**config.mk**
```make
export PLATFORM = asap7
export DESIGN_NAME = c2h_st_sim_dsc_fifo
export DESIGN_NICKNAME = d
export VERILOG_FILES = /design/src/rtl/c2h_st_sim_dsc_fifo.sv
export SDC_FILE = /design/constraint.sdc
export NUM_CORES = 1
export LEC_CHECK = 0
export BUFFER_PORTS_ARGS = -buffer_cell BUFx3_ASAP7_75t_R
export CAP_MARGIN = 20
export CORE_MARGIN = 1
export CORE_UTILIZATION = 45
export CORNER = BC
export CTS_BUF_LIST = BUFx8_ASAP7_75t_R
export CTS_CLUSTER_SIZE = 12
export DETAILED_ROUTE_END_ITERATION = 8
export GPL_TIMING_DRIVEN = 0
export HOLD_SLACK_MARGIN = 15.0
export MAX_ROUTING_LAYER = M5
export PLACE_DENSITY = 0.71
export SYNTH_ARGS = -nofsm -noshare
export SYNTH_HDL_FRONTEND = slang
export SYNTH_SLANG_ARGS = --single-unit
```
**constraint.sdc**
```tcl
# times in ps, capacitances in fF
create_clock -name user_clk -period 380 [get_ports user_clk]
set_input_delay 19 -clock user_clk [delete_from_list [all_inputs] [get_ports user_clk]]
set_output_delay 19 -clock user_clk [all_outputs]
set_load 0.5 [all_outputs]
```
**src/rtl/c2h_st_sim_dsc_fifo.sv**
```systemverilog
// Elastic descriptor FIFO between the bypass router's simple-mode outputs and the QDMA C2H ST
// simple-bypass input. Order-preserving, flushable, with occupancy/high-water/forward counters.
module c2h_st_sim_dsc_fifo #(
  parameter int unsigned DEPTH = 16,
  parameter int unsigned CNT_W = 32
) (
  input  logic                       user_clk,
  input  logic                       user_reset,
  input  logic                       flush,

  input  logic [63:0]                in_addr,
  input  logic [10:0]                in_qid,
  input  logic                       in_error,
  input  logic [7:0]                 in_func,
  input  logic [2:0]                 in_port_id,
  input  logic                       in_vld,
  output logic                       in_rdy,

  output logic [63:0]                c2h_byp_in_st_sim_addr,
  output logic [10:0]                c2h_byp_in_st_sim_qid,
  output logic                       c2h_byp_in_st_sim_error,
  output logic [7:0]                 c2h_byp_in_st_sim_func,
  output logic [2:0]                 c2h_byp_in_st_sim_port_id,
  output logic                       c2h_byp_in_st_sim_vld,
  input  logic                       c2h_byp_in_st_sim_rdy,

  output logic [$clog2(DEPTH):0]     level,
  output logic [$clog2(DEPTH):0]     hwm,
  output logic [CNT_W-1:0]           fwd_cnt
);

  localparam int unsigned AW = $clog2(DEPTH);
  localparam int unsigned LW = AW + 1;
  localparam int unsigned PW = 87;

  logic [PW-1:0]    mem_q [DEPTH];
  logic [AW-1:0]    wr_ptr_q, wr_ptr_d;
  logic [AW-1:0]    rd_ptr_q, rd_ptr_d;
  logic [LW-1:0]    level_q, level_d;
  logic [LW-1:0]    hwm_q, hwm_d;
  logic [CNT_W-1:0] fwd_cnt_q, fwd_cnt_d;

  logic             push, pop;
  logic [PW-1:0]    wr_data, rd_data;

  // Full blocks input even when a pop lands in the same cycle: no pass-through when full.
  assign in_rdy = ~user_reset & ~flush & (level_q < LW'(DEPTH));

  // Gated by reset so no output handshake can complete while the contents are being discarded.
  assign c2h_byp_in_st_sim_vld = ~user_reset & (level_q != '0);

  assign push = in_vld & in_rdy;
  assign pop  = c2h_byp_in_st_sim_vld & c2h_byp_in_st_sim_rdy;

  assign wr_data = {in_addr, in_qid, in_error, in_func, in_port_id};
  assign rd_data = mem_q[rd_ptr_q];

  assign {c2h_byp_in_st_sim_addr, c2h_byp_in_st_sim_qid, c2h_byp_in_st_sim_error,
          c2h_byp_in_st_sim_func, c2h_byp_in_st_sim_port_id} = rd_data;

  assign level   = level_q;
  assign hwm     = hwm_q;
  assign fwd_cnt = fwd_cnt_q;

  always_comb begin
    wr_ptr_d  = wr_ptr_q;
    rd_ptr_d  = rd_ptr_q;
    level_d   = level_q;
    fwd_cnt_d = fwd_cnt_q + CNT_W'(pop);

    if (push) begin
      wr_ptr_d = wr_ptr_q + AW'(1);
    end
    if (pop) begin
      rd_ptr_d = rd_ptr_q + AW'(1);
    end

    unique case ({push, pop})
      2'b10:   level_d = level_q + LW'(1);
      2'b01:   level_d = level_q - LW'(1);
      default: level_d = level_q;
    endcase

    // A pop in the flush cycle is still a delivered descriptor, so fwd_cnt keeps it.
    if (flush) begin
      wr_ptr_d = '0;
      rd_ptr_d = '0;
      level_d  = '0;
    end

    if (flush) begin
      hwm_d = '0;
    end else if (level_d > hwm_q) begin
      hwm_d = level_d;
    end else begin
      hwm_d = hwm_q;
    end
  end

  always_ff @(posedge user_clk) begin
    if (user_reset) begin
      wr_ptr_q  <= '0;
      rd_ptr_q  <= '0;
      level_q   <= '0;
      hwm_q     <= '0;
      fwd_cnt_q <= '0;
    end else begin
      wr_ptr_q  <= wr_ptr_d;
      rd_ptr_q  <= rd_ptr_d;
      level_q   <= level_d;
      hwm_q     <= hwm_d;
      fwd_cnt_q <= fwd_cnt_d;
    end
  end

  // Storage carries no reset so it can map onto distributed RAM.
  always_ff @(posedge user_clk) begin
    if (push) begin
      mem_q[wr_ptr_q] <= wr_data;
    end
  end

endmodule

```
**asap7_excerpts/config.mk**
```make
# From asap7/config.mk (excerpt)
# A value set with ?= is a default, which the design's own settings replace.
export DONT_USE_CELLS          = *x1p*_ASAP7* *xp*_ASAP7*
export DONT_USE_CELLS          += SDF* ICG*
export IO_PLACER_H             ?= M4
export IO_PLACER_V             ?= M5
export MIN_ROUTING_LAYER       ?= M2
export MIN_CLK_ROUTING_LAYER   ?= M4
export MAX_ROUTING_LAYER       ?= M7
```
**asap7_excerpts/tech.lef**
```lef
# From asap7/lef/asap7_tech_1x_201209.lef (excerpt)
LAYER M1
  TYPE ROUTING ;
  DIRECTION VERTICAL ;
  PITCH 0.036 ;
  WIDTH 0.018 ;
END M1
LAYER M2
  TYPE ROUTING ;
  DIRECTION HORIZONTAL ;
  WIDTH 0.018 ;
  PITCH 0.045 0.036 ;
END M2
LAYER M3
  TYPE ROUTING ;
  DIRECTION VERTICAL ;
  PITCH 0.036 ;
  WIDTH 0.018 ;
END M3
LAYER M4
  TYPE ROUTING ;
  DIRECTION HORIZONTAL ;
  PITCH 0.048 ;
  WIDTH 0.024 ;
END M4
LAYER M5
  TYPE ROUTING ;
  DIRECTION VERTICAL ;
  PITCH 0.048 ;
  WIDTH 0.024 ;
END M5
LAYER M6
  TYPE ROUTING ;
  DIRECTION HORIZONTAL ;
  PITCH 0.064 ;
  WIDTH 0.032 ;
END M6
LAYER M7
  TYPE ROUTING ;
  DIRECTION VERTICAL ;
  PITCH 0.064 ;
  WIDTH 0.032 ;
  TYPE ROUTING ;
  DIRECTION VERTICAL ;
END M7
# From asap7/lef/asap7sc7p5t_28_R_1x_220121a.lef (excerpt)
SITE asap7sc7p5t
  CLASS CORE ;
  SIZE 0.054 BY 0.270 ;
END asap7sc7p5t
```
**asap7_excerpts/setRC.tcl**
```tcl
# From asap7/setRC.tcl (excerpt)
# Resistance in kohm and capacitance in fF, per um of wire. Final timing uses extracted values instead.
set_layer_rc -layer M2 -resistance 4.62311E-02 -capacitance 1.84542E-01
set_layer_rc -layer M3 -resistance 3.63251E-02 -capacitance 1.53955E-01
set_layer_rc -layer M4 -resistance 2.03083E-02 -capacitance 1.89434E-01
set_layer_rc -layer M5 -resistance 1.93005E-02 -capacitance 1.71593E-01
set_layer_rc -layer M6 -resistance 1.18619E-02 -capacitance 1.76146E-01
set_layer_rc -layer M7 -resistance 1.25311E-02 -capacitance 1.47030E-01
set_wire_rc -signal -resistance 3.23151E-02 -capacitance 1.73323E-01
set_wire_rc -clock -resistance 5.13971E-02 -capacitance 1.44549E-01
```
**asap7_excerpts/cells.lib**
```liberty
/* Parts of the Liberty data used for synthesis and timing (excerpt, values as in the source). It
   holds, for a selection of cell families, the type with the most total area after synthesis of the
   first run. It also covers part of the worst setup path after synthesis of the first run. Delay
   tables are given for some arcs of that path. Further tables are examples, with their first few
   index points only. All files have the units and conditions of the first. Everything else is left
   out. */
/* asap7/lib/NLDM/asap7sc7p5t_AO_RVT_FF_nldm_211120.lib.gz */
library (asap7sc7p5t_AO_RVT_FF_nldm_211120) {
  delay_model : table_lookup;
  capacitive_load_unit (1,ff);
  leakage_power_unit : "1pW";
  time_unit : "1ps";
  voltage_unit : "1V";
  nom_temperature : 0;
  nom_voltage : 0.77;
  operating_conditions (PVT_0P77V_0C) {
    process : 1;
    temperature : 0;
    voltage : 0.77;
  }
  lu_table_template (delay_template_7x7_x1) {
    variable_1 : input_net_transition;
    variable_2 : total_output_net_capacitance;
  }
  power_lut_template (power_template_7x7_x1) {
    variable_1 : input_transition_time;
    variable_2 : total_output_net_capacitance;
  }
  cell (AO21x1_ASAP7_75t_R) {
    area : 0.08748;
    leakage_power () {
      value : 82.0151;
    }
    pin (Y) {
      direction : output;
      function : "(A1 * A2) + (B)";
      max_capacitance : 46.08;
      internal_power () {
        related_pin : "B";
        when : "(!A1 * !A2)";
        rise_power (power_template_7x7_x1) {
          index_1 ("5, 10, 20");
          index_2 ("0.72, 1.44, 2.88");
          values ( \
            "0.124563, 0.130423, 0.135505", \
            "0.118582, 0.123404, 0.128664", \
            "0.11508, 0.119451, 0.125006" \
          );
        }
      }
    }
    pin (A1) {
      direction : input;
      capacitance : 0.620008;
    }
    pin (A2) {
      direction : input;
      capacitance : 0.634173;
    }
    pin (B) {
      direction : input;
      capacitance : 0.634463;
    }
  }
  cell (AOI211x1_ASAP7_75t_R) {
    area : 0.17496;
    pin (Y) {
      direction : output;
      function : "(!A1 * !B * !C) + (!A2 * !B * !C)";
      max_capacitance : 46.08;
      timing () {
        related_pin : "A1";
        timing_sense : negative_unate;
        timing_type : combinational;
        cell_fall (delay_template_7x7_x1) {
          index_1 ("5, 10, 20, 40, 80, 160, 320");
          index_2 ("0.72, 1.44, 2.88, 5.76, 11.52, 23.04, 46.08");
          values ( \
            "11.1803, 14.1946, 20.0739, 31.6969, 54.7263, 100.663, 192.489", \
            "12.0943, 15.143, 21.05, 32.618, 55.6875, 101.597, 193.419", \
            "13.9119, 17.0942, 22.98, 34.6337, 57.7447, 103.589, 195.404", \
            "16.8629, 20.3469, 26.8467, 38.7082, 61.7836, 107.546, 199.293", \
            "21.2204, 25.4828, 32.6533, 46.1589, 69.9087, 115.82, 207.501", \
            "27.6055, 32.8625, 41.8516, 57.3693, 84.3531, 131.966, 223.835", \
            "36.5639, 43.307, 54.657, 74.0676, 106.169, 160.604, 256.284" \
          );
        }
      }
    }
    pin (A1) {
      direction : input;
      capacitance : 0.91577;
    }
    pin (A2) {
      direction : input;
      capacitance : 0.997;
    }
    pin (B) {
      direction : input;
      capacitance : 0.975073;
    }
    pin (C) {
      direction : input;
      capacitance : 1.05968;
    }
  }
}
/* asap7/lib/NLDM/asap7sc7p5t_SIMPLE_RVT_FF_nldm_211120.lib.gz */
library (asap7sc7p5t_SIMPLE_RVT_FF_nldm_250407) {
  lu_table_template (delay_template_7x7) {
    variable_1 : input_net_transition;
    variable_2 : total_output_net_capacitance;
  }
  cell (NAND2x1_ASAP7_75t_R) {
    area : 0.08748;
    cell_leakage_power : 73.0228;
    leakage_power () {
      value : 73.0228;
    }
    pin (Y) {
      direction : output;
      function : "(!A) + (!B)";
      max_capacitance : 46.08;
    }
    pin (A) {
      direction : input;
      capacitance : 1.07898;
    }
    pin (B) {
      direction : input;
      capacitance : 1.08055;
    }
  }
  cell (NOR2x1_ASAP7_75t_R) {
    area : 0.08748;
    cell_leakage_power : 45.8729;
    leakage_power () {
      value : 45.8729;
    }
    pin (Y) {
      direction : output;
      function : "(!A * !B)";
      max_capacitance : 46.08;
    }
    pin (A) {
      direction : input;
      capacitance : 1.08944;
    }
    pin (B) {
      direction : input;
      capacitance : 1.10419;
    }
  }
  cell (OR4x1_ASAP7_75t_R) {
    area : 0.10206;
    pin (Y) {
      direction : output;
      function : "(A) + (B) + (C) + (D)";
      max_capacitance : 46.08;
      timing () {
        related_pin : "C";
        timing_sense : positive_unate;
        timing_type : combinational;
        cell_rise (delay_template_7x7) {
          index_1 ("5, 10, 20, 40, 80, 160, 320");
          index_2 ("0.72, 1.44, 2.88, 5.76, 11.52, 23.04, 46.08");
          values ( \
            "10.9879, 13.1078, 17.0445, 24.6965, 39.8427, 70.0363, 130.385", \
            "12.515, 14.6227, 18.5726, 26.2278, 41.3749, 71.5729, 131.932", \
            "14.8833, 17.0185, 20.979, 28.6452, 43.8054, 74.0095, 134.346", \
            "17.965, 20.0862, 24.0636, 31.7803, 46.9655, 77.1771, 137.526", \
            "21.7093, 23.9018, 27.8973, 35.5487, 50.7647, 81.0845, 141.43", \
            "25.719, 28.1008, 32.1372, 39.7838, 54.9686, 85.2536, 145.699", \
            "28.9351, 31.6474, 35.9681, 43.6868, 58.889, 89.1956, 149.684" \
          );
        }
      }
    }
    pin (A) {
      direction : input;
      capacitance : 0.65693;
    }
    pin (B) {
      direction : input;
      capacitance : 0.613645;
    }
    pin (C) {
      direction : input;
      capacitance : 0.612334;
    }
    pin (D) {
      direction : input;
      capacitance : 0.630443;
    }
  }
}
/* asap7/lib/NLDM/asap7sc7p5t_SEQ_RVT_FF_nldm_220123.lib */
library (asap7sc7p5t_SEQ_RVT_FF_nldm_220123) {
  power_lut_template (passive_power_template_7x1) {
    variable_1 : input_transition_time;
  }
  cell (DFFHQNx1_ASAP7_75t_R) {
    area : 0.2916;
    leakage_power () {
      value : 150.698;
    }
    pin (QN) {
      direction : output;
      function : "IQN";
      max_capacitance : 46.08;
    }
    pin (CLK) {
      direction : input;
      capacitance : 0.52201;
      internal_power () {
        when : "(!D * !QN)";
        fall_power (passive_power_template_7x1) {
          index_1 ("5, 10");
          values ( \
            "0.729938, 0.724046" \
          );
        }
      }
    }
    pin (D) {
      direction : input;
      capacitance : 0.62135;
    }
    ff (IQN,IQNN) {
      clocked_on : "CLK";
      next_state : "!D";
    }
  }
}
```
# Word-level counts from Yosys, hierarchy flattened
# Memory sizes are Yosys's and may differ from the RTL's. A register that Yosys moved wholly into a read port is not among the register bits.
# Index checks and enable logic that the tools add are counted.
# totals
n_memories	1
reg_bits	50
in_bits	92
output_inout_bits	131
ramBits	1392
wordCells	30
# op_classes
n_lt_le_gt_ge	2
n_reduce_logical	2
n_mux	6
n_eq_ne	2
n_addsub	5
bitwise	7
# mem_list
memory	words	width	read_ports	rd_ports_with_merged_regs	write_ports	line	source
mem_q	16	87	1	1	1	36	logic [PW-1:0] mem_q [DEPTH];
# ops
operator	count
$add A32 B1 Y32	1
$pmux W5 S2	1
$add A4 B1 Y4 const B	2
$mux W4	2
$add A5 B1 Y5 const B	1
$and A1 B1 Y1	5
$gt A5 B5 Y1	1
$lt A5 B5 Y1 const B	1
$mux W5	1
$reduce_bool A5 Y1	1
$sub A5 B1 Y5 const B	1
$eq A2 B1 Y1 const B	1
$eq A2 B2 Y1 const B	1
$mux W1	2
$not A1 Y1	2
$reduce_or A2 Y1	1

# Logic depth before layout (Yosys ltp)
# Gate-level depths: netlist of the first run.
# depth
ltp_word	8
depth_mapped	14
mapped_depth_nobuf	13

# Least setup slack after synthesis of the first run
# Ideal clock, no wire load.
# synth_timing
path_type	register to register
from	register level_q[2], in the netlist level[2]
to	register hwm_q[0], in the netlist hwm[0]
t_arrival_ps	339.9
setup_slack_ps	25.0
setup_time_ps	15.2
synth_period_minus_slack_ps	355.0
n_path_buf	1
stages_incl_launch_ff	14
t_required_ps	364.8
path_cell_list	DFFHQNx1 > BUFx4f > AND5x1 > NOR3x1 > AND2x2 > FAx1 > NOR2x1 > AND3x1 > OR4x1 > AO32x1 > AOI211x1 > OR4x1 > NAND3x1 > AO21x1
# synth_via
elab_chain_cells	7
elab_cells_between_ends	13
cone_classes	add/sub (2); order compare (2); eq/ne (2); mux (2); bitwise (4); reduce/logical (1)
# synth_rtl
item	line	source
start: declaration	39	logic [LW-1:0] level_q, level_d;
start signal: assignment	110	level_q <= level_d;
$lt A5 B5 Y1 or $reduce_bool A5 Y1 (tied branches)	47, 50	
$and A1 B1 Y1, on equally long branches	47, 50	
$and A1 B1 Y1, on equally long branches	52, 53	
$eq A2 B1 Y1 or $eq A2 B2 Y1 (tied branches)	78	unique case ({push, pop})
$pmux W5 S2 (*)	78	
$mux W5 (*)	85	if (flush) begin
$gt A5 B5 Y1	93	end else if (level_d > hwm_q) begin
end signal: assignment	111	hwm_q <= hwm_d;
end: declaration	40	logic [LW-1:0] hwm_q, hwm_d;
# Mark *: on every way between the ends. The rest lies on a longest branch, timed or not.
# A chain may end at the register's enable or synchronous reset.

# The excerpt's cells in the synthesized netlist of the first run
# synth_cell_usage
cell	count	area_um2
DFFHQNx1	1446	421.654
AO21x1	1313	114.861
NOR2x1	1051	91.941
NAND2x1	972	85.031
OR4x1	6	0.612
AOI211x1	1	0.175
other types (23)	3011	254.246
all cells	7800	968.520

# Slew, load and delay along the worst setup path after synthesis of the first run
# Ideal clock, no wire load.
# synth_launch
path_type	register to register
launch_clk_at_ps	0.0
# synth_arcs
cell	pins	edges	input_slew_ps	load_cap_fF	cell_delay_ps	t_out_ps
DFFHQNx1	CLK->QN	rise->rise	0.0	1.09	33.9	33.9
BUFx4f	A->Y	rise->rise	15.1	5.25	17.1	51.0
AND5x1	D->Y	rise->rise	11.2	3.04	36.3	87.3
NOR3x1	C->Y	rise->fall	25.8	6.69	30.6	117.9
AND2x2	B->Y	fall->fall	43.4	1.65	24.5	142.4
FAx1	CI->CON	fall->rise	8.9	2.68	25.1	167.5
FAx1	CON->SN	rise->fall	46.5	1.10	16.6	184.1
NOR2x1	B->Y	fall->rise	26.8	1.29	12.4	196.5
AND3x1	C->Y	rise->rise	15.9	0.60	18.1	214.5
OR4x1	C->Y	rise->rise	8.7	1.63	14.8	229.3
AO32x1	B1->Y	rise->rise	12.4	2.75	26.0	255.3
AOI211x1	A1->Y	rise->fall	21.5	0.61	13.7	268.9
OR4x1	C->Y	fall->fall	17.1	3.46	36.3	305.2
NAND3x1	A->Y	fall->rise	23.4	2.54	18.1	323.3
AO21x1	A2->Y	rise->rise	26.7	0.62	16.5	339.9
# synth_capture
t_arrival_ps	339.9
t_required_ps	364.8
setup_slack_ps	25.0

==> results of run 1 <==
## logic make-up after synthesis
logic type	count (synthesis)	share of synthesized area
simple gates	2501	0.227
xor+xnor	22	0.00369
flops	1446	0.435
fa+ha+maj	1	0.000211
buf+inv	1363	0.0826
compound gates	2467	0.251
## per-layer routing
layer  GRT usage  up-vias  wire length (um)
M7             -        -                 0
M6             -        0                 0
M5        0.0272        0               789
M4        0.0408      583              3500
M3         0.294     5340             13800
M2         0.328    41367             10400
M1             -    27825                 -
## worst min-delay path by stage
| stage | start | endpoint | slack (ps) | depth (start not counted) |
|---|---|---|---|---|
| 3_5_place_dp | in_qid[4] | mem_q[11][16] | 40 | 2 |
| 5_1_grt | in_addr[13] | mem_q[9][36] | 20 | 8 |
| 3_3_place_gp | in_qid[6] | mem_q[11][18] | 40 | 2 |
| 4_1_cts | in_error | mem_q[9][11] | 15 | 8 |
| 6_report | in_func[7] | mem_q[9][10] | 26 | 8 |
| 2_1_floorplan | in_addr[61] | mem_q[7][84] | 23 | 1 |
## layout by cell type, fill, tap and decap left out, types with 2 or more instances in the layout
master | Yosys | layout
BUFx8 | 0 | 205
OR5x1 | 7 | 7
OAI21x1 | 95 | 95
OR3x1 | 197 | 197
OR2x2 | 97 | 97
INVx2 | 0 | 11
OR4x1 | 6 | 6
AND4x1 | 7 | 7
OA21x2 | 439 | 439
AND2x2 | 34 | 34
INVx6 | 0 | 4
AND3x1 | 115 | 115
BUFx2 | 696 | 1338
DFFHQNx1 | 1446 | 1446
OA31x2 | 2 | 2
NAND2x1 | 972 | 972
INVx1 | 666 | 727
AND5x1 | 12 | 12
AO32x1 | 2 | 2
XNOR2x2 | 18 | 18
INVx4 | 0 | 6
BUFx3 | 0 | 269
BUFx4f | 1 | 11
XNOR2x1 | 3 | 3
BUFx6f | 0 | 4
AO21x1 | 1313 | 1313
NOR2x1 | 1051 | 1051
INVx3 | 0 | 7
AOI21x1 | 3 | 3
OA211x2 | 611 | 611
## worst min-delay path: stages
cell and delay [ps]:
BUFx2 10, BUFx2 12, BUFx2 12, BUFx3 11, BUFx2 12, BUFx2 14
BUFx2 18, AO21x1 16
## flip-flops by register name (all words and copies together), names as in the netlist, named ones only
register and cells:
wr_ptr_q 4, level 5, hwm 5, rd_ptr_q 4, mem_q 1392, fwd_cnt 32
## final cells by class
cell class / count / share of cell area
flip-flops and latches: 1446 / 0.385
inverters: 666 / 0.0267
plain buffers: 697 / 0.0478
multi-input cells: 4991 / 0.427
well taps: 428 / 0.0114
clock inverters: 90 / 0.00465
repair buffers: 925 / 0.0646
clock buffers: 205 / 0.0328
## through the flow
| step | utilization | cells | hold WS (ps) |
|---|---|---|---|
| global route | 0.512 | 9448 | 19.6 |
| global placement | 0.468 | 8448 | 39.7 |
| floorplan | - | 7800 | 22.6 |
| CTS | 0.511 | 9446 | 15.0 |
| detailed placement | 0.468 | 8448 | 39.7 |
| finish | 0.512 | 9448 | 26.0 |
## power by group
part           internal (mW)  switching, mW  total, mW  leakage [nW]
logic                  0.672          0.472       1.15           552
registers               5.98          0.127       6.11           185
clock network           2.49           2.16       4.66          33.7
## timing repair
action,in CTS,in global routing
pin swaps,0,1
hold endpoints to repair,1446,0
resized for setup,65,21
setup buffers,0,2
hold buffers,703,0
setup endpoints to repair,87,55
==> results.json, run 1 <==
{
  "worstRegToRegCells": 13,
  "die_h_um": 48.4,
  "synth_top_area_share": 0.435,
  "hold_viol": 0,
  "finClkSkew_ps": 6.15,
  "num_rows": 171,
  "cap_violations": 0,
  "vias": 75115,
  "die_area_um2": 2340,
  "grt_pass1_wl_mm": 40.4,
  "total_power_mw": 11.9,
  "postLayoutSetupSlackWorst_ps": 0.135,
  "worstMarginPinSlew_ps": 126,
  "cp-end-kind": "output port",
  "pre_cts_ws_ps": -3.04,
  "synth_cell_types": 29,
  "portBuffers": 220,
  "htreeDepth": 4,
  "design.core.area_um2": 2140,
  "r2r_slack_ps": 15,
  "fillCellCount": 11240,
  "die_w_um": 48.4,
  "detail_route.wl_per_cell_um": 3.02,
  "synthArstFlopShare": 0,
  "power.leakage_nw": 771,
  "crit_chain": "INVx1 > BUFx2 > BUFx2 > BUFx2 > AND3x1 > AO21x1 > BUFx3",
  "ys_seq_area_frac": 0.435,
  "clockRootBuffer": "BUFx8",
  "syn-cell-area_um2": 969,
  "cpMostUsedCell": "BUFx2",
  "synthToLayoutAreaGrowth_pct": 13.0,
  "status": "finished, final reports clean",
  "maxSlewViolCount": 0,
  "crit_cells": 7,
  "crit_buf_inv": 5,
  "synth_area_leaders": "DFFHQNx1 44%, AO21x1 12%, NOR2x1 9.5%, NAND2x1 8.8%, OA211x2 7.4%",
  "avgSynthCellArea_um2": 0.124,
  "clockBufferDepth": 3,
  "cpPeakStageDelay_ps": 55,
  "grt_use_total": 0.185,
  "clkTransAtPathRegs_ps": 12,
  "synth.yosys.warnings": 1,
  "grt_pass1_vias": 66168,
  "reg2reg_from": "level[2]",
  "p_per_area_nw_per_um2": 10900,
  "start_util": 0.453,
  "crit_path_max_fanout": 10,
  "antenna_cells": 0,
  "ys_top_cells_by_count": "1446 x DFFHQNx1, 1313 x AO21x1, 1051 x NOR2x1",
  "register_area_um2": 422,
  "finalCritPeriodShare": 1.00,
  "drtIter0Drc": 1603,
  "cts_buffers": 165,
  "gr-total-overflow": 0,
  "timing.setup.tns_ps": 0,
  "arrival_ps": 361,
  "rsz0062_at_grt": "true",
  "vdd_drop_max_mv": 3.92,
  "place_hpwl_mm": 20.2,
  "ys_ff_latch": 1446,
  "period_needed_ps": 380,
  "vias_per_cell": 7.95,
  "gp_congestion": 0.673,
  "cts_tree": "built",
  "postPlaceCellArea_um2": 1000,
  "synth.largest_area_cell": "DFFHQNx1",
  "crit_type": "reg2out",
  "syn_nets": 7893,
  "timing.fmax_mhz": 2630,
  "path_delay_family": "buffers and inverters",
  "crit_end": "c2h_byp_in_st_sim_addr[50]",
  "wirelength_mm": 28.5,
  "cts_sinks": 1446,
  "drive_gt1_frac": 0.339,
  "drt_pass1_iterations": 5,
  "reg2reg_to": "hwm[0]",
  "setup_violations": 0,
  "antenna_left": 0,
  "synthMostInstantiatedCell": "DFFHQNx1",
  "slew_headroom": 0.606,
  "yosys_most_used_dff": "DFFHQNx1",
  "cp.required_ps": 361,
  "fin_nets": 8985,
  "design_area_um2": 1090,
  "start_kind": "flop",
  "hold_path_class": "in2reg",
  "multiInputGateArea_um2": 467,
  "grt_max_degree": 17,
  "drc": 0,
  "netlist_instances": 7800,
  "worstSkewPairLatency_ps": 86,
  "num_io_pins": 223,
  "cpMaxStageDelayCell": "DFFHQNx1"
}
No activity file was read; power rests on OpenSTA's default activity.
==> run 2: changes to the inputs <==
--- a/config.mk
+++ b/config.mk
@@ -22 +22,2 @@
 export SYNTH_SLANG_ARGS = --single-unit
+export TNS_END_PERCENT = 100
--- a/constraint.sdc
+++ b/constraint.sdc
@@ -4,2 +4,2 @@
 set_output_delay 19 -clock user_clk [all_outputs]
-set_load 0.5 [all_outputs]
+set_load 5 [all_outputs]
==> run 2 against run 1 <==
  * The flow now finishes with violations (negative setup slack)
  * Non-clock buffer count unchanged
  * Clock power about the same
  * Cell count unchanged
  * Worst hold slack better by 0.49 ps
  * Count of clock-buffer cells in the layout unchanged
  * Fmax down 0.22%
  * Die area unchanged
  * Total power up 1.0%
  * Cell area about the same
  * Combinational power up 10%
  * Core utilization about the same
  * Worst setup slack worse by 0.86 ps
  * Critical path type unchanged
  * Critical endpoint is now c2h_byp_in_st_sim_addr[23]
  * Largest cell class unchanged
  * Highest routed layer unchanged
==> results.json, run 2 (synthesis gave the netlist of run 1 again) <==
{
  "grt_pass1_vias": 66177,
  "cts_sinks": 1446,
  "drtIter0Drc": 1616,
  "portBuffers": 220,
  "fillCellCount": 11239,
  "pre_cts_ws_ps": -3.04,
  "die_w_um": 48.4,
  "cap_violations": 0,
  "placed_cells": 8448,
  "cts_tree": "built",
  "regMostFlops": "mem_q",
  "postLayoutSetupSlackWorst_ps": -0.722,
  "crit_path_max_fanout": 10,
  "worstMarginPinSlew_ps": 121,
  "reg2reg_from": "level[2]",
  "num_rows": 171,
  "clockBufferDepth": 3,
  "antenna_cells": 0,
  "timing.setup.tns_ps": -0.722,
  "cp.required_ps": 361,
  "finClkSkew_ps": 6.14,
  "fin_nets": 8985,
  "violations": "negative setup slack",
  "die_area_um2": 2340,
  "drt_pass1_iterations": 4,
  "clockRootBuffer": "BUFx8",
  "htreeDepth": 4,
  "setup_violations": 1,
  "finalCritPeriodShare": 1.00,
  "synthToLayoutAreaGrowth_pct": 13.1,
  "start_util": 0.453,
  "slew_headroom": 0.623,
  "worstSkewPairLatency_ps": 86,
  "crit_type": "reg2out",
  "drive_gt1_frac": 0.339,
  "start_kind": "flop",
  "cpMaxStageDelayCell": "DFFHQNx1",
  "detail_route.wl_per_cell_um": 3.02,
  "grt_pass1_wl_mm": 40.4,
  "crit_buf_inv": 5,
  "design.core.area_um2": 2140,
  "period_needed_ps": 381,
  "crit_chain": "INVx1 > BUFx2 > BUFx3 > BUFx2 > AND3x1 > AO21x1 > BUFx3",
  "vdd_drop_max_mv": 3.95,
  "total_power_mw": 12.0,
  "power.leakage_nw": 773,
  "whs_ps": 26.5,
  "gp_congestion": 0.673,
  "cpPeakStageDelay_ps": 54,
  "rsz0062_at_grt": "true",
  "final_cells": 9448,
  "hold_viol": 0,
  "vias": 74900,
  "timing.fmax_mhz": 2630,
  "place_hpwl_mm": 20.2,
  "gr-total-overflow": 0,
  "cts_buffers": 165,
  "final_common_cell": "DFFHQNx1",
  "grt_use_total": 0.185,
  "path_delay_family": "buffers and inverters",
  "final_cell_mix": "1446 x DFFHQNx1, 1321 x BUFx2, 1313 x AO21x1",
  "p_per_area_nw_per_um2": 11000,
  "maxSlewViolCount": 0,
  "largest_reg_flops": 1392,
  "die_h_um": 48.4,
  "antenna_left": 0,
  "num_io_pins": 223,
  "cp-end-kind": "output port",
  "arrival_ps": 362,
  "final_util": 0.512,
  "wirelength_mm": 28.5,
  "hold_path_class": "in2reg",
  "status": "finished with violations",
  "vias_per_cell": 7.93,
  "hp-start": "in_func[4]",
  "grt_max_degree": 17,
  "drc": 0,
  "design_area_um2": 1100,
  "postPlaceCellArea_um2": 1000,
  "clkTransAtPathRegs_ps": 13
}
run 2: cell count changes in the layout (fill, tap and decap cells not counted):
| cell | delta |
|---|---|
| BUFx2 | -17 |
| BUFx6f | +8 |
| BUFx4f | +5 |
| BUFx3 | +4 |
| INVx4 | -1 |
| INVx5 | +1 |
run 2: power breakdown:
| part | internal (mW) | total (mW) | switching [mW] | leakage, nW |
|---|---|---|---|---|
| Combinational | 0.677 | 1.27 | 0.590 | 554 |
| Clock | 2.49 | 4.66 | 2.16 | 33.7 |
| Sequential | 5.98 | 6.11 | 0.127 | 185 |
run 2: tightest hold or removal path: stages:
cell	delay, ps
BUFx2	10
BUFx2	12
BUFx2	12
BUFx3	11
BUFx2	12
BUFx2	14
BUFx2	17
AO21x1	17
run 2: path summary, 6_finish.rpt:
path | endpoint | slack (ps) | cells past startpoint
worst min register to register | mem_q[15][30] | 46 | 2
worst max register to register | hwm[0] | 14 | 13
worst min-delay path | mem_q[9][7] | 27 | 8
worst max-delay path | c2h_byp_in_st_sim_addr[23] | -0.7 | 7
run 2: layer usage:
metal  GRT usage  part of all wire  up-vias  wire length (um)
M7             -                 0        -                 0
M6             -                 0        0                 0
M5        0.0269             0.026        0               754
M4        0.0411              0.12      549              3410
M3         0.294              0.49     5254             13800
M2         0.328              0.37    41272             10500
M1             -                 -    27825                 -
run 2: final cells by class:
type | count | area [um^2] | share of cell area
clock buffers | 205 | 35.9 | 0.0328
inverters | 666 | 29.2 | 0.0267
flip-flops and latches | 1446 | 422 | 0.385
multi-input cells | 4991 | 467 | 0.426
well taps | 428 | 12.5 | 0.0114
repair buffers | 925 | 70.7 | 0.0645
clock inverters | 90 | 5.09 | 0.00465
plain buffers | 697 | 53.1 | 0.0485
run 2: repair_timing:
| item | in CTS | in global routing |
|---|---|---|
| setup buffers | 0 | 2 |
| endpoints found under the hold margin | 1446 | 0 |
| gates resized for setup | 83 | 43 |
| endpoints found under the setup margin | 87 | 75 |
| pin swaps | 0 | 5 |
| hold buffers | 703 | 0 |
==> run 3: changes to the inputs <==
CORE_UTILIZATION = 55   (was 45)
PLACE_DENSITY = 0.82   (was 0.71)
==> run 3 against run 2 <==
  * The flow now finishes without violations
  * Total power grew 0.27%
  * Sequential share of layout area hardly changed
  * Cell area is 0.11% lower
  * Critical path type unchanged
  * Critical endpoint is now c2h_byp_in_st_sim_addr[52]
  * Highest routed layer unchanged
==> results.json, run 3 (synthesis gave the netlist of run 1 again) <==
{
  "vdd_drop_max_mv": 5.66,
  "final_util": 0.624,
  "whs_ps": 25.9,
  "hold_path_class": "in2reg",
  "timing.fmax_mhz": 2650,
  "hold_viol": 0,
  "gp_congestion": 0.697,
  "combPwrFrac": 0.105,
  "grt_pass1_wl_mm": 39.5,
  "setup_violations": 0,
  "worstMarginPinSlew_ps": 112,
  "power.leakage_nw": 771,
  "power.switching_mw": 2.87,
  "cp.required_ps": 361,
  "place_hpwl_mm": 19.2,
  "pwr-share-seq": 0.506,
  "detail_route.wl_per_cell_um": 2.93,
  "worstSkewPairLatency_ps": 85,
  "drive_gt1_frac": 0.339,
  "final_common_cell": "DFFHQNx1",
  "start_util": 0.552,
  "cts_setup_buffers": 0,
  "drc": 0,
  "clockRootBuffer": "BUFx8",
  "maxSlewViolCount": 0,
  "clkTransAtPathRegs_ps": 13,
  "cap_violations": 0,
  "slew_headroom": 0.651,
  "antenna_left": 0,
  "timing.setup.tns_ps": 0,
  "portBuffers": 220,
  "grt_use_total": 0.215,
  "num_rows": 155,
  "finClkSkew_ps": 5.85,
  "grt_pass1_vias": 66381,
  "netSwitchingFraction": 0.238,
  "gr-total-overflow": 0,
  "period_needed_ps": 377,
  "p_int_mw": 9.19,
  "power.share.clock": 0.389,
  "vias_per_cell": 8.02,
  "clockBufferDepth": 3,
  "vias": 75394,
  "routed-wl-m4_mm": 3.97,
  "arrival_ps": 358,
  "cp-end-kind": "output port",
  "grt_max_degree": 17,
  "postPlaceCellArea_um2": 999,
  "rsz0062_at_grt": "true",
  "crit_path_max_fanout": 10,
  "synthToLayoutAreaGrowth_pct": 13.0,
  "num_io_pins": 223,
  "fin_nets": 8981,
  "cts_sinks": 1446,
  "die_w_um": 44.0,
  "crit_type": "reg2out",
  "final_cell_mix": "1446 x DFFHQNx1, 1330 x BUFx2, 1313 x AO21x1",
  "start_kind": "flop",
  "die_h_um": 44.0,
  "wirelength_mm": 27.5,
  "die_area_um2": 1930,
  "htreeDepth": 4,
  "drt_pass1_iterations": 5,
  "design_area_um2": 1090,
  "drtIter0Drc": 1860,
  "cts_buffers": 163,
  "antenna_cells": 0,
  "wl_m2_mm": 9.24,
  "wl_m3_mm": 13.6,
  "p_per_area_nw_per_um2": 11000,
  "cts_tree": "built",
  "design.core.area_um2": 1750,
  "status": "finished, final reports clean",
  "finalCritPeriodShare": 0.992,
  "largest_reg_flops": 1392,
  "regMostFlops": "mem_q"
}
## run 3: worst max-delay path, stage by stage, from the launching register on
cell and delay [ps]:
DFFHQNx1 34, BUFx3 20, BUFx3 36, BUFx3 37
BUFx2 36, AO21x1 25, AO21x1 16, AO21x1 19
BUFx3 20
## run 3: power by group through the flow
stage | combinational, mW | clock (mW) | sequential, mW
2_1_floorplan | 0.817 | 0 | 6.29
4_1_cts | 1.26 | 4.65 | 6.11
3_5_place_dp | 1.11 | 0 | 6.30
6_report | 1.26 | 4.69 | 6.11
5_1_grt | 1.30 | 4.84 | 6.11
3_3_place_gp | 1.10 | 0 | 6.30
## run 3: final timing paths
check,cells after the start,end,slack [ps],start
worst min-delay path,8,mem_q[11][48],26,in_addr[25]
worst min register to register,2,mem_q[15][82],46,mem_q[15][82]
worst max register to register,13,hwm[1],14,level[2]
worst max-delay path,8,c2h_byp_in_st_sim_addr[52],3,flop
## run 3: metrics by stage
| step | cells | power (mW) | setup WS (ps) |
|---|---|---|---|
| after floorplan | 7800 | 7.10 | 23.8 |
| after global placement | 8408 | 7.40 | 1.20 |
| after detailed placement | 8408 | 7.41 | -1.76 |
| after CTS | 9403 | 12.0 | 0.178 |
| after global routing | 9403 | 12.3 | -2.94 |
| final | 9403 | 12.1 | 2.98 |
## run 3: final cells by class
| cell class | instances | area, um^2 |
|---|---|---|
| multi-input cells | 4991 | 467 |
| repair buffers | 923 | 70.5 |
| well taps | 388 | 11.3 |
| plain buffers | 697 | 52.5 |
| clock buffers | 209 | 36.6 |
| fillers | 8861 | 660 |
| flip-flops and latches | 1446 | 422 |
| clock inverters | 83 | 5.06 |
| inverters | 666 | 29.2 |
## run 3: per-layer routing
metal | up-vias | part of all wire | track usage
M7 | - | 0 | -
M6 | 0 | 0 | -
M5 | 0 | 0.026 | 0.0300
M4 | 567 | 0.14 | 0.0411
M3 | 6031 | 0.49 | 0.348
M2 | 40982 | 0.34 | 0.381
M1 | 27814 | - | -
## run 3: what timing repair did
action                                   CTS  global route
hold buffers                             703             0
endpoints found under the setup margin    87            75
hold endpoints to repair                1446             0
gates resized for setup                   60            38
pin swaps                                  0             2
